[config.mk]
export PLATFORM = ihp-sg13g2
export DESIGN_NAME = imu_sequencer_flat
export DESIGN_NICKNAME = d
export VERILOG_FILES = /design/src/rtl/imu_sequencer_pkg.sv /design/src/rtl/imu_sequencer_if.sv /design/src/rtl/imu_sequencer_sample_timer.sv /design/src/rtl/imu_sequencer.sv /design/src/flat_wrapper.sv
export SDC_FILE = /design/constraint.sdc
export NUM_CORES = 1
export LEC_CHECK = 0
export ABC_CLOCK_PERIOD_IN_PS = 1500
export BUFFER_PORTS_ARGS = -buffer_cell sg13g2_buf_2
export CORE_MARGIN = 17
export CORE_UTILIZATION = 30
export CTS_CLUSTER_SIZE = 6
export DETAILED_ROUTE_END_ITERATION = 8
export PLACE_DENSITY = 0.55
export SYNTH_ARGS = -nofsm -noshare
export SYNTH_HDL_FRONTEND = slang
export SYNTH_SLANG_ARGS = --single-unit
[constraint.sdc]
create_clock -name clk -period 1.5 [get_ports clk]
set_input_delay 0.15 -clock clk [delete_from_list [all_inputs] [get_ports clk]]
set_output_delay 0.15 -clock clk [all_outputs]
set_load 0.02 [all_outputs]
[src/rtl/imu_sequencer_pkg.sv]
// imu_seq_pkg: shared definitions for the IMU sampling sequencer.
//   - state_e        : sequencer FSM states
//   - Addr*          : IMU register addresses used by the sequencer
//   - CfgByte        : value written to both control registers
//   - WhoAmIVal      : expected WHO_AM_I response
//   - BurstLen/IdxW  : bytes per sample burst and width of the byte index
//   - burst_addr()   : register address of burst byte k
package imu_seq_pkg;

   typedef enum logic [2:0] {
      StIdle,
      StIdChk,
      StCfg,
      StWait,
      StRead,
      StPublish,
      StErr
   } state_e;

   localparam logic [6:0] AddrWhoAmI = 7'h0F;
   localparam logic [6:0] AddrCtrl1  = 7'h10;
   localparam logic [6:0] AddrCtrl2  = 7'h11;
   localparam logic [6:0] AddrBurst  = 7'h22;

   localparam logic [7:0] CfgByte    = 8'h40;
   localparam logic [7:0] WhoAmIVal  = 8'h69;

   localparam int unsigned BurstLen  = 12;
   localparam int unsigned IdxW      = 4;

   function automatic logic [6:0] burst_addr(input logic [IdxW-1:0] idx);
      return AddrBurst + {3'b000, idx};
   endfunction

endpackage

[src/rtl/imu_sequencer_if.sv]
// imu_sequencer_if: byte-transaction handshake between the sequencer and an SPI engine.
//   spi_req   : transaction request (sequencer -> engine)
//   spi_wr    : 1 = write, 0 = read
//   spi_addr  : 7-bit IMU register address
//   spi_wdata : write byte (0 during reads)
//   spi_ack   : one-cycle completion pulse, spi_rdata valid with it (engine -> sequencer)
//   spi_rdata : read byte
// Modports: master (sequencer side), slave (engine side).
interface imu_sequencer_if;

   logic       spi_req;
   logic       spi_wr;
   logic [6:0] spi_addr;
   logic [7:0] spi_wdata;
   logic       spi_ack;
   logic [7:0] spi_rdata;

   modport master (
      output spi_req,
      output spi_wr,
      output spi_addr,
      output spi_wdata,
      input  spi_ack,
      input  spi_rdata
   );

   modport slave (
      input  spi_req,
      input  spi_wr,
      input  spi_addr,
      input  spi_wdata,
      output spi_ack,
      output spi_rdata
   );

endinterface

[src/rtl/imu_sequencer_sample_timer.sv]
// sample_timer: reloadable down-counter that paces sample bursts.
//   clk, rst_n : clock, asynchronous active-low reset (count cleared to 0)
//   load       : reload the count with SAMPLE_DIV-1
//   zero       : count has reached 0 (it then holds until the next load)
module sample_timer #(
   parameter int unsigned SAMPLE_DIV = 100000
) (
   input  logic clk,
   input  logic rst_n,
   input  logic load,
   output logic zero
);

   localparam int unsigned CountW = $clog2(SAMPLE_DIV);

   logic [CountW-1:0] count_q;

   always_ff @(posedge clk or negedge rst_n) begin
      if (!rst_n) begin
         count_q <= '0;
      end else if (load) begin
         count_q <= CountW'(SAMPLE_DIV - 1);
      end else if (count_q != '0) begin
         count_q <= count_q - CountW'(1);
      end
   end

   assign zero = (count_q == '0);

endmodule

[src/rtl/imu_sequencer.sv]
// imu_sequencer: brings up an IMU over a byte-oriented SPI engine and samples it periodically.
// After reset it checks WHO_AM_I (optional), writes the two control registers, then every
// SAMPLE_DIV cycles (while start_en) reads a 12-byte burst and publishes it atomically.
//   clk, rst_n  : sole clock, asynchronous active-low reset
//   start_en    : enables periodic sampling
//   spi         : imu_sequencer_if.master transaction port
//   curr_data   : latest complete sample, byte k at [8k+7:8k]
//   data_valid  : one-cycle pulse coinciding with a curr_data update
//   busy        : high outside WAIT and IDLE
//   err         : sticky WHO_AM_I failure
// Build option: define IMU_SEQ_IDCHK_EN to enable the WHO_AM_I check; otherwise IDLE goes
// straight to CFG and err is tied low.
module imu_sequencer
   import imu_seq_pkg::*;
#(
   parameter int unsigned SAMPLE_DIV = 100000,
   parameter int unsigned ID_RETRY   = 3
) (
   input  logic                  clk,
   input  logic                  rst_n,
   input  logic                  start_en,
   imu_sequencer_if.master       spi,
   output logic [8*BurstLen-1:0] curr_data,
   output logic                  data_valid,
   output logic                  busy,
   output logic                  err
);

   localparam int unsigned       RetryW    = (ID_RETRY > 1) ? $clog2(ID_RETRY) : 1;
   localparam logic [RetryW-1:0] RetryLast = RetryW'(ID_RETRY - 1);

   state_e                state_q, state_d;
   logic [IdxW-1:0]       idx_q, idx_d;
   logic [RetryW-1:0]     retry_q, retry_d;
   logic [8*BurstLen-1:0] shadow_q, shadow_d;
   logic [8*BurstLen-1:0] curr_data_q;
   logic                  data_valid_q;
   logic                  req_q, req_d;
   logic                  wr_q, wr_d;
   logic [6:0]            addr_q, addr_d;
   logic [7:0]            wdata_q, wdata_d;
   logic                  txn_done;
   logic                  timer_load;
   logic                  timer_zero;

   // Acks outside an outstanding request are ignored.
   assign txn_done = req_q & spi.spi_ack;

   sample_timer #(
      .SAMPLE_DIV (SAMPLE_DIV)
   ) u_sample_timer (
      .clk   (clk),
      .rst_n (rst_n),
      .load  (timer_load),
      .zero  (timer_zero)
   );

   always_comb begin
      state_d    = state_q;
      idx_d      = idx_q;
      retry_d    = retry_q;
      shadow_d   = shadow_q;
      timer_load = 1'b0;

      unique case (state_q)
         StIdle: begin
`ifdef IMU_SEQ_IDCHK_EN
            state_d = StIdChk;
`else
            state_d = StCfg;
`endif
         end
         StIdChk: begin
            if (txn_done) begin
               if (spi.spi_rdata == WhoAmIVal) begin
                  retry_d = '0;
                  state_d = StCfg;
               end else if (retry_q == RetryLast) begin
                  state_d = StErr;
               end else begin
                  retry_d = retry_q + RetryW'(1);
               end
            end
         end
         StCfg: begin
            if (txn_done) begin
               if (idx_q == IdxW'(1)) begin
                  idx_d      = '0;
                  timer_load = 1'b1;
                  state_d    = StWait;
               end else begin
                  idx_d = idx_q + IdxW'(1);
               end
            end
         end
         StWait: begin
            if (timer_zero) begin
               if (start_en) begin
                  state_d = StRead;
               end else begin
                  timer_load = 1'b1;
               end
            end
         end
         StRead: begin
            // start_en is deliberately not looked at: a started burst always completes.
            if (txn_done) begin
               shadow_d[{idx_q, 3'b000} +: 8] = spi.spi_rdata;
               if (idx_q == IdxW'(BurstLen - 1)) begin
                  idx_d   = '0;
                  state_d = StPublish;
               end else begin
                  idx_d = idx_q + IdxW'(1);
               end
            end
         end
         StPublish: begin
            timer_load = 1'b1;
            state_d    = StWait;
         end
         StErr: begin
            state_d = StErr;
         end
         default: begin
            state_d = StIdle;
         end
      endcase
   end

   // Request fields are loaded when req rises and held until ack, then cleared. Issue is
   // decided from the next state so a WAIT->READ transition starts the first read at once;
   // since a completing request always drops first, req is low at least one cycle between
   // transactions.
   always_comb begin
      req_d   = req_q;
      wr_d    = wr_q;
      addr_d  = addr_q;
      wdata_d = wdata_q;

      if (req_q) begin
         if (spi.spi_ack) begin
            req_d   = 1'b0;
            wr_d    = 1'b0;
            addr_d  = '0;
            wdata_d = '0;
         end
      end else begin
         case (state_d)
            StIdChk: begin
               req_d   = 1'b1;
               wr_d    = 1'b0;
               addr_d  = AddrWhoAmI;
               wdata_d = '0;
            end
            StCfg: begin
               req_d   = 1'b1;
               wr_d    = 1'b1;
               addr_d  = (idx_d == '0) ? AddrCtrl1 : AddrCtrl2;
               wdata_d = CfgByte;
            end
            StRead: begin
               req_d   = 1'b1;
               wr_d    = 1'b0;
               addr_d  = burst_addr(idx_d);
               wdata_d = '0;
            end
            default: begin
               req_d = 1'b0;
            end
         endcase
      end
   end

   always_ff @(posedge clk or negedge rst_n) begin
      if (!rst_n) begin
         state_q      <= StIdle;
         idx_q        <= '0;
         retry_q      <= '0;
         shadow_q     <= '0;
         curr_data_q  <= '0;
         data_valid_q <= 1'b0;
         req_q        <= 1'b0;
         wr_q         <= 1'b0;
         addr_q       <= '0;
         wdata_q      <= '0;
      end else begin
         state_q      <= state_d;
         idx_q        <= idx_d;
         retry_q      <= retry_d;
         shadow_q     <= shadow_d;
         data_valid_q <= (state_q == StPublish);
         req_q        <= req_d;
         wr_q         <= wr_d;
         addr_q       <= addr_d;
         wdata_q      <= wdata_d;
         if (state_q == StPublish) begin
            curr_data_q <= shadow_q;
         end
      end
   end

   assign spi.spi_req   = req_q;
   assign spi.spi_wr    = wr_q;
   assign spi.spi_addr  = addr_q;
   assign spi.spi_wdata = wdata_q;

   assign curr_data  = curr_data_q;
   assign data_valid = data_valid_q;
   assign busy       = (state_q != StWait) && (state_q != StIdle);

`ifdef IMU_SEQ_IDCHK_EN
   assign err = (state_q == StErr);
`else
   assign err = 1'b0;
`endif

endmodule

[src/flat_wrapper.sv]
// flat-port wrapper written by rule: the top's interface ports become plain ports
module imu_sequencer_flat import imu_seq_pkg::*;
#(
   parameter int unsigned SAMPLE_DIV = 100000,
   parameter int unsigned ID_RETRY   = 3
)
  (clk, rst_n, start_en, curr_data, data_valid, busy, err, spi_spi_req, spi_spi_wr, spi_spi_addr, spi_spi_wdata, spi_spi_ack, spi_spi_rdata);
  imu_sequencer_if spi_i ();
  input  logic clk;
  input  logic rst_n;
  input  logic start_en;
  output logic [8*BurstLen-1:0] curr_data;
  output logic data_valid;
  output logic busy;
  output logic err;
  output wire logic [$bits(spi_i.spi_req)-1:0] spi_spi_req;
  output wire logic [$bits(spi_i.spi_wr)-1:0] spi_spi_wr;
  output wire logic [$bits(spi_i.spi_addr)-1:0] spi_spi_addr;
  output wire logic [$bits(spi_i.spi_wdata)-1:0] spi_spi_wdata;
  input wire logic [$bits(spi_i.spi_ack)-1:0] spi_spi_ack;
  input wire logic [$bits(spi_i.spi_rdata)-1:0] spi_spi_rdata;
  assign spi_spi_req = spi_i.spi_req;
  assign spi_spi_wr = spi_i.spi_wr;
  assign spi_spi_addr = spi_i.spi_addr;
  assign spi_spi_wdata = spi_i.spi_wdata;
  assign spi_i.spi_ack = spi_spi_ack;
  assign spi_i.spi_rdata = spi_spi_rdata;
  imu_sequencer #(.SAMPLE_DIV(SAMPLE_DIV), .ID_RETRY(ID_RETRY)) u_core (.clk(clk), .rst_n(rst_n), .start_en(start_en), .spi(spi_i), .curr_data(curr_data), .data_valid(data_valid), .busy(busy), .err(err));
endmodule
==> run summary, run 1 <==
Final period utilization - 0.9598
# DRC - 0
Share of layout cells above drive strength 1 - 0.2256
Root buffer cell - buf_8
Crit. End Element - flop
Mapped Area - 17310 sq um
Fin util - 0.3690
Top delay family on crit path - simple AND/OR/NAND/NOR gates
Net Switching - 2.149 mW
Power, Total - 14.71 mW
# Taps - 0
Vias in the first global route - 6621
Post-synthesis mux area share - 0.1677
CTS clock-pin slew for the worst setup and hold paths - 20 ps
Starting DRC count in detailed routing - 252
GR Util All Layers - 0.05631
Min cycle time layout - 1440 ps
Largest net degree at the start of global routing - 9
Number of synthesized register bits - 227
Most frequent cells in the layout - dfrbpq_1, mux2_1, buf_2, buf_1, nand2_1
Pwr/cell area - 699.0 nW/um^2
Ys Warns - 1
Antenna viol nets, final - 0
TritonCTS clock tree - built
Crit-path slowest cell - or4_1
Height of the die - 274.2 microns
Final hold vios - 0
GRT Residual Overflow - 0
Vias per cell - 6.119
Placer Congestion - 0.5021
Area Overhead vs Synth - 21.59%
Worst Setup Start Kind - flop
Static leakage - 2397 nW
Switching Fraction - 0.1461
Port Buffers - 118
Metal4 routed wirelength - 443 microns
Fillers - 3490
Normalized max-slew margin - 0.8602
Hold buffer count at CTS - 0
Ys flop type - dfrbpq_1
Htree depth - 3
Post-synthesis average cell area - 23.46 sq um
Largest family of logic cells by synthesized area - multiplexers
Dpl hpwl - 24.77 mm
Worst-Skew Late Latency - 310 ps
Die W - 274.2 microns
Antenna violations before repair - 0
Worst-Margin Slew - 350.6 ps
Status - finished clean
Vias - 6021
WL final - 32.76 mm
Routed length on Metal2 - 16.85 mm
Simple-Gate Fraction of Synth Area - 0.09203
Count of final setup violators - 0
Drt wl/cell - 33.30 microns
Sequential fraction of the synthesis area - 0.6424
Critical path class - reg -> reg
Io pins - 128
Max-fanout violation count - 0
Starting Density - 0.3035
Die area - 75190 sq um
Fin nets - 995
Arr. time, crit path - 1630 ps
Placed Area - 18890 sq um
Clock network power share - 0.425
Num Clock Sinks - 227
Max Root-Sink Buffers - 3
Max_cap viols - 0
Max VDD drop - 8.803 mV
# diodes - 0
Synth cell types - 38
XOR/XNOR Fraction of Synth Area - 0.008385
Hold crit path type - in -> reg
Most common cell after layout, fill and taps aside - dfrbpq_1
Setup TNS Final - 0 ps
DRT Pass-1 Iters - 4
Critical path fanouts, max - 7
Worst-path cell chain - or4_1, nor3_2, a21oi_2, or4_1, o21ai_1, a21oi_2, a21o_1
Clock Skew - 8.460 ps
CP Data Required Time - 1690 ps
Post-route cell area - 21050 sq um
CP max stage delay - 270 ps
Sequential power share - 0.558
Metal3 WL - 15.47 mm
Slew Viols, Final - 0
Fmax achieved - 694.6 MHz
Core Region - 57040 sq um
Row cnt - 63
Buf+Inv Stages, Crit Path - 0
Comb pwr share - 0.018
Area fraction in compound gates after synthesis - 0.04661
Cts bufs inserted - 47
Cell-internal power - 12.56 mW
Global-route wire length before repair - 48.78 mm
Mapped Cells - 738
-- area by class of cell --
type / instances / area [sq um] / share of cell area
tie cells: 9 / 65.32 / 0.003103
multi-input cells: 420 / 5483 / 0.2605
clock inverters: 1 / 5.443 / 0.0002586
clock buffers: 49 / 2027 / 0.09628
inverters: 25 / 137.9 / 0.006551
repair buffers: 253 / 2203 / 0.1046
flip-flops and latches: 227 / 11130 / 0.5287
-- registers in the layout, indices dropped and copies added, names as in the netlist --
| signal | flops |
|---|---|
| u_core.curr_data | 96 |
| u_core.shadow_q | 96 |
| u_core.u_sample_timer.count_q | 17 |
| u_core.spi.spi_addr | 6 |
| u_core.idx_q | 4 |
| u_core.state_q | 3 |
| u_core.retry_q | 2 |
| u_core.data_valid | 1 |
| u_core.spi.spi_req | 1 |
| u_core.spi.spi_wdata | 1 |
-- what timing repair did --
action / 4_1_cts / 5_1_grt
setup buffers: 0 / 9
resized for setup: 0 / 15
setup endpoints to repair: 0 / 90
-- final timing paths --
path,start,to,slack (ps),depth (start not counted)
min reg2reg,u_core.shadow_q[61]$_DFFE_PN0P_,u_core.shadow_q[61]$_DFFE_PN0P_,280,2
max,u_core.u_sample_timer.count_q[11]$_DFFE_PN0P_,u_core.spi.spi_wdata[6]$_DFFE_PN0P_,60,7
min,spi_spi_ack,u_core.spi.spi_req$_DFF_PN0_,50,2
max reg2reg,u_core.u_sample_timer.count_q[11]$_DFFE_PN0P_,u_core.spi.spi_wdata[6]$_DFFE_PN0P_,60,7
max in group asynchronous,rst_n,u_core.curr_data[7]$_DFFE_PN0P_,770,5
min in group asynchronous,rst_n,u_core.retry_q[1]$_DFFE_PN0P_,250,2
-- worst reg2reg max path, stage delays in order, from the launching register on --
cell      delay (ps)
dfrbpq_1         190
or4_1            270
nor3_2           100
a21oi_2           90
or4_1            240
o21ai_1          170
a21oi_2          110
a21o_1           150
-- synth_stat cells (all sizes together) (6+ instances only) --
cell | count | area, sq um
and2 | 6 | 54.43
inv | 25 | 136.1
a21o | 8 | 101.6
nand3b | 13 | 165.1
o21ai | 44 | 399.2
mux2 | 160 | 2903
or2 | 12 | 112.5
buf | 65 | 598.8
nor2 | 19 | 141.5
dfrbpq | 227 | 11120
or4 | 6 | 87.09
a21oi | 8 | 78.02
a22oi | 17 | 184.4
nor3 | 14 | 148.8
nand3 | 6 | 54.43
nand2 | 51 | 373.8
nand2b | 16 | 145.2
nor2b | 12 | 116.1
-- power groups by stage --
stage / Sequential (mW) / Combinational (mW) / Clock [mW]
floorplan: 8.29 / 0.0608 / 0
global placement: 8.27 / 0.267 / 0
detailed placement: 8.27 / 0.267 / 0
CTS: 8.21 / 0.269 / 6.31
global route: 8.21 / 0.292 / 6.55
finish: 8.21 / 0.261 / 6.25
-- kinds of logic (layout without fill, tap and decap cells) --
group | Yosys count | count (layout)
other | 1 | 9
DFF | 227 | 227
xor gates and xnor gates | 10 | 10
buffers and inverters | 90 | 328
muxes | 160 | 160
AOI/OAI and AO/OA | 80 | 80
and+or+nand+nor | 170 | 170
-- per-layer routing --
| metal | up-vias | part of all wire | global-route usage |
|---|---|---|---|
| Metal2 | 2765 | 0.51 | 0.1295 |
| Metal5 | - | 0 | 0 |
| Metal4 | 0 | 0.014 | 0.001077 |
| Metal3 | 40 | 0.47 | 0.09774 |
| Metal1 | 3216 | - | - |
-- stage by stage --
stage / hold WS [ps] / setup WS, ps / cells
after floorplan: 233.0 / 107.2 / 746
after global placement: 272.9 / -23.85 / 923
after detailed placement: 276.7 / -38.51 / 925
after CTS: 33.45 / 3.595 / 975
after global routing: 27.07 / -8.910 / 984
final: 49.37 / 60.30 / 984
No activity file was read; power rests on OpenSTA's default activity.
==> run 2: changes to the inputs <==
- SETUP_SLACK_MARGIN: default -> 0.05
- SYNTH_HIERARCHICAL: default -> 1
==> run summary, run 2 <==
Root buffer cell - buf_8
# DRC - 0 (unchanged)
Final period utilization - 1.020 (+0.06047)
Drt wl/cell - 33.32 microns (about the same)
Synth cell types - 37 (-2.6%)
Largest net degree at the start of global routing - 9 (unchanged)
Status - finished, violations left
Post-synthesis average cell area - 23.25 sq um (-0.90%)
Most common cell after layout, fill and taps aside - dfrbpq_1
Starting Density - 0.3036 (about the same)
CP Data Required Time - 1690 ps (about the same)
Die W - 274.3 microns (about the same)
Reg area - 11130 sq um (about the same)
Mapped Cells - 745 (+0.95%)
Normalized max-slew margin - 0.8701 (+0.009986)
Row cnt - 63 (unchanged)
Arr. time, crit path - 1720 ps (+90 ps)
Sequential fraction of the synthesis area - 0.6421 (about the same)
Antenna viol nets, final - 0 (unchanged)
Fin util - 0.3718 (+0.002767)
Fmax achieved - 653.4 MHz (-5.9%)
Power, Total - 16.43 mW (+12%)
Mapped Area - 17320 sq um (about the same)
Share of the synthesized area in the top cell type - 0.6421 (about the same)
# Taps - 0 (unchanged)
Setup TNS Final - -60.04 ps (-60.04 ps)
Multi-input gate area - 5603 sq um (+2.2%)
Htree depth - 3 (unchanged)
Max VDD drop - 7.716 mV (-12%)
Worst-Margin Slew - 325.6 ps (-25.04 ps)
Crit. End Element - flop
Min cycle time layout - 1530 ps (+90.70 ps)
DRT Pass-1 Iters - 4 (unchanged)
Slew Viols, Final - 0 (unchanged)
Vias per cell - 6.095 (-0.40%)
Total placed cells including tap cells - 950 (+2.7%)
Share of layout cells above drive strength 1 - 0.2239 (-0.001729)
Global-route wire length before repair - 49.92 mm (+2.3%)
Placer Congestion - 0.4877 (-2.9%)
Area Overhead vs Synth - 22.45%
Vias in the first global route - 6714 (+1.4%)
GRT Residual Overflow - 0 (unchanged)
Cts bufs inserted - 47 (unchanged)
Static leakage - 2389 nW (-0.30%)
Worst Setup Start Kind - flop
Fin cells - 1005 (+2.1%)
Ys Warns - 5 (+4)
Max-fanout violation count - 0 (unchanged)
TritonCTS clock tree - built
CTS clock-pin slew for the worst setup and hold paths - 20 ps (about the same)
Max Root-Sink Buffers - 3 (unchanged)
Port Buffers - 118 (unchanged)
Height of the die - 274.3 microns (about the same)
Pwr/cell area - 774.7 nW/um^2 (+11%)
Critical path fanouts, max - 4 (-3)
GR Util All Layers - 0.05778 (+0.001465)
Placed Area - 19060 sq um (+0.88%)
Failing checks - negative setup slack
Synth cell count leaders - dfrbpq_1, mux2_1, nand2_1, o21ai_1, buf_1
Hold buffer count at CTS - 0 (unchanged)
Hold crit path type - in -> reg
Dpl hpwl - 24.99 mm (+0.88%)
Worst-Skew Late Latency - 310 ps (about the same)
Vias - 6125 (+1.7%)
Fin nets - 1016 (+2.1%)
Core Region - 57040 sq um (unchanged)
Antenna violations before repair - 0 (unchanged)
WHS - 74.76 ps (+25.38 ps)
Max_cap viols - 0 (unchanged)
Count leader, synth - dfrbpq_1
Die area - 75220 sq um (about the same)
Synth area leaders - dfrbpq_1, mux2_1, nand2_1
Fillers - 3483 (-0.20%)
WL final - 33.49 mm (+2.2%)
Cell taking the most area after synthesis - dfrbpq_1
Most frequent cells in the layout - dfrbpq_1, mux2_1, buf_2, buf_1, nand2_1
Io pins - 128 (unchanged)
Count of final setup violators - 3 (+3)
Clock Skew - 20.52 ps (+12.06 ps)
# diodes - 0 (unchanged)
Starting DRC count in detailed routing - 263 (+4.4%)
Place WS - -37.18 ps (+1.330 ps)
Critical path class - reg -> reg
Unrepaired setup endpoints after global routing - yes
Num Clock Sinks - 227 (unchanged)
Ys flop type - dfrbpq_1
Post-route cell area - 21210 sq um (+0.75%)
Final hold vios - 0 (unchanged)
Worst setup margin - -30.40 ps (-90.70 ps)
Number of synthesized register bits - 227 (unchanged)
## run 2: repair_timing
item | in CTS | in global routing
resized for setup | 6 | 11
hold endpoints to repair | 0 | 0
setup buffers | 4 | 3
pin swaps | 8 | 10
setup endpoints to repair | 17 | 104
## run 2: logic make-up (layout without fill, tap and decap cells)
kind of cell / count (synthesis) / count (layout) / synth area share
simple gates: 180 / 180 / 0.09178
mux: 169 / 169 / 0.1771
flops: 227 / 227 / 0.6421
xor+xnor: 4 / 4 / 0.003353
other cells: 1 / 9 / 0.0004191
compound gates: 84 / 84 / 0.04703
buf+inv: 80 / 332 / 0.03824
## run 2: per-layer routing
layer / share of wire / GRT usage / wire length (microns) / up-vias
Metal5: 0 / 0 / 0 / -
Metal3: 0.49 / 0.1005 / 16240 / 57
Metal4: 0.012 / 0 / 407 / 0
Metal1: - / - / - / 3266
Metal2: 0.50 / 0.1338 / 16840 / 2802
## run 2: cell type report
class,count,area share
repair buffers,263,0.1071
tie cells,9,0.003080
flip-flops and latches,227,0.5246
inverters,19,0.005133
clock buffers,49,0.09557
multi-input cells,437,0.2642
clock inverters,1,0.0002567
## run 2: power breakdown
group / switching (mW) / internal, mW
combinational: 0.814 / 0.552
clock: 1.97 / 4.29
sequential: 0.164 / 8.64
total: 2.94 / 13.5
## run 2: final timing paths
path	start	endpoint	slack [ps]	depth (start not counted)
max in group asynchronous	rst_n	u_core/curr_data[25]$_DFFE_PN0P_	840	4
min	spi_spi_rdata[1]	u_core/shadow_q[57]$_DFFE_PN0P_	70	2
max reg2reg	u_core/u_sample_timer/count_q[9]$_DFFE_PN0P_	u_core/spi.spi_addr[4]$_DFFE_PN0P_	-30	11
min in group asynchronous	rst_n	u_core/curr_data[13]$_DFFE_PN0P_	170	2
max	u_core/u_sample_timer/count_q[9]$_DFFE_PN0P_	u_core/spi.spi_addr[4]$_DFFE_PN0P_	-30	11
min reg2reg	u_core/shadow_q[76]$_DFFE_PN0P_	u_core/shadow_q[76]$_DFFE_PN0P_	280	2
## run 2: critical path: stages, from the launching register on
cell and delay [ps]:
dfrbpq_2 190, nor4_2 180, nand4_1 130, buf_2 110, nor2_2 80, buf_1 90, nand3_1 90, or2_1 150
a21oi_2 100, nor2b_1 120, a21o_1 110, a21o_1 70
==> run 3: changes to the inputs <==
- CORE_ASPECT_RATIO: default -> 1.25
- SYNTH_HIERARCHICAL: 1 -> default
==> run summary, run 3 (synthesis gave the netlist of run 1 again) <==
Status - finished clean
Max_cap viols - 0 (unchanged)
Max VDD drop - 7.408 mV (-4.0%)
Fin util - 0.3704 (-0.001417)
Height of the die - 302.6 microns (+10%)
Total placed cells including tap cells - 924 (-2.7%)
Slew Viols, Final - 0 (unchanged)
Placer Congestion - 0.4803 (-1.5%)
Crit-path slowest cell - or4_1
Hold wc startpoint - spi_spi_ack
Max-fanout violation count - 0 (unchanged)
Most frequent cells in the layout - dfrbpq_1, mux2_1, buf_2, buf_1, nand2_1
DRT Pass-1 Iters - 4 (unchanged)
Die W - 248.9 microns (-9.3%)
Net Switching - 2.139 mW (-27%)
Core Region - 56770 sq um (-0.47%)
Power, Total - 14.70 mW (-11%)
Row cnt - 70 (+11%)
Comb pwr share - 0.018 (-0.065)
Buf+Inv Stages, Crit Path - 0 (-2)
Clock Skew - 7.990 ps (-12.53 ps)
WL final - 33.37 mm (-0.36%)
Max Root-Sink Buffers - 3 (unchanged)
Fin nets - 992 (-2.4%)
CP max stage delay - 270 ps (+80 ps)
Crit. End Element - flop
Antenna violations before repair - 0 (unchanged)
Hold buffer count at CTS - 0 (unchanged)
Starting Density - 0.3049 (+0.001299)
Fmax achieved - 724.9 MHz (+11%)
Worst setup margin - 120.5 ps (+150.9 ps)
Num Clock Sinks - 227 (unchanged)
Top delay family on crit path - simple AND/OR/NAND/NOR gates
Antenna viol nets, final - 0 (unchanged)
Worst-Margin Slew - 380.5 ps (+54.92 ps)
Clock network power share - 0.424 (+0.043)
Vias per cell - 6.192 (+1.6%)
Worst-path cell chain - or4_1, nor3_2, a21oi_2, or4_1, o21ai_1, a21oi_2, a21o_1
Critical path class - reg -> reg
Most common cell after layout, fill and taps aside - dfrbpq_1
Io pins - 128 (unchanged)
Unrepaired setup endpoints after global routing - yes
Critical path startpoint - u_core.u_sample_timer.count_q[11]$_DFFE_PN0P_
Share of layout cells above drive strength 1 - 0.2263 (+0.002419)
Worst-Skew Late Latency - 300 ps (about the same)
Pwr/cell area - 698.9 nW/um^2 (-9.8%)
Vias in the first global route - 6412 (-4.5%)
Dpl hpwl - 25.27 mm (+1.1%)
# DRC - 0 (unchanged)
Worst Setup Start Kind - flop
FF-to-FF Start - u_core.u_sample_timer.count_q[11]$_DFFE_PN0P_
Hold crit path type - in -> reg
Largest net degree at the start of global routing - 9 (unchanged)
GRT Residual Overflow - 0 (unchanged)
Htree depth - 3 (unchanged)
Vias - 6074 (-0.83%)
Sequential power share - 0.558 (+0.022)
GR Util All Layers - 0.05795 (+0.0001734)
CP Data Required Time - 1680 ps (about the same)
Normalized max-slew margin - 0.8482 (-0.02190)
Place WS - -100.8 ps (-63.62 ps)
CTS clock-pin slew for the worst setup and hold paths - 20 ps (about the same)
Final hold vios - 0 (unchanged)
Fin cells - 981 (-2.4%)
Die area - 75300 sq um (about the same)
Critical path fanouts, max - 7 (+3)
Starting DRC count in detailed routing - 303 (+15%)
Cts bufs inserted - 47 (unchanged)
Count of final setup violators - 0 (-3)
Min cycle time layout - 1380 ps (-150.9 ps)
Global-route wire length before repair - 49.27 mm (-1.3%)
Switching Fraction - 0.1456 (-0.03358)
# diodes - 0 (unchanged)
Arr. time, crit path - 1560 ps (-160 ps)
TritonCTS clock tree - built
Drt wl/cell - 34.01 microns (+2.1%)
Static leakage - 2383 nW (-0.28%)
Final period utilization - 0.9197 (-0.1006)
Area Overhead vs Synth - 21.47%
Port Buffers - 118 (unchanged)
WHS - 56.79 ps (-17.96 ps)
Root buffer cell - buf_8
Cell-internal power - 12.55 mW (-6.9%)
# Taps - 0 (unchanged)
## run 3: changes by cell type in the layout (fill, tap and decap cells not counted), sizes merged, moves of 6 or more
| cell | previous run | this run |
|---|---|---|
| nand2 | 79 | 51 |
| buf | 312 | 299 |
| a22oi | 6 | 17 |
| a21oi | 17 | 8 |
| mux2 | 169 | 160 |
| nand3b | 4 | 13 |
| o21ai | 51 | 44 |
| inv | 20 | 26 |
## run 3: power groups by stage
stage	clock network, mW	logic, mW	registers [mW]
after floorplan	0	0.0608	8.29
after global placement	0	0.268	8.27
after detailed placement	0	0.269	8.27
after CTS	6.30	0.268	8.20
after global routing	6.53	0.291	8.21
final	6.23	0.258	8.21
## run 3: timing repair
action / 4_1_cts / 5_1_grt
setup endpoints to repair: 0 / 37
setup buffers: 0 / 7
gates resized for setup: 0 / 16
## run 3: layout make-up
type | count | area [sq um]
fillers | 3458 | 35750
flip-flops and latches | 227 | 11130
multi-input cells | 420 | 5492
repair buffers | 250 | 2174
clock buffers | 49 | 2027
inverters | 25 | 136.1
tie cells | 9 | 65.32
clock inverters | 1 | 5.443
## run 3: final timing paths
check / endpoint / slack (ps) / depth (start not counted)
worst max register to register: u_core.spi.spi_addr[5]$_DFFE_PN0P_ / 120 / 7
worst min-delay path: u_core.spi.spi_req$_DFF_PN0_ / 60 / 2
min in group asynchronous: u_core.shadow_q[24]$_DFFE_PN0P_ / 280 / 2
max in group asynchronous: u_core.curr_data[65]$_DFFE_PN0P_ / 650 / 5
worst max-delay path: u_core.spi.spi_addr[5]$_DFFE_PN0P_ / 120 / 7
worst min register to register: u_core.shadow_q[46]$_DFFE_PN0P_ / 280 / 2
## run 3: routing by layer
layer | GRT usage | wire length (microns)
Metal2 | 0.1453 | 18480
Metal4 | 0.001015 | 589
Metal5 | 0 | 0
Metal3 | 0.09061 | 14290
## run 3: worst register-to-register path: cells and delay by family, from the launching register on
| kind | cells | stage delay (ps) |
|---|---|---|
| DFF | 1 | 180 |
| and+or+nand+nor | 3 | 590 |
| AOI/OAI and AO/OA | 4 | 480 |
## run 3: through the flow
step	setup TNS [ps]	cell area (sq um)
finish	0	21030
global route	0	21030
CTS	0	20920
detailed placement	-596.9	18890
global placement	-562.3	18880
floorplan	0	17370
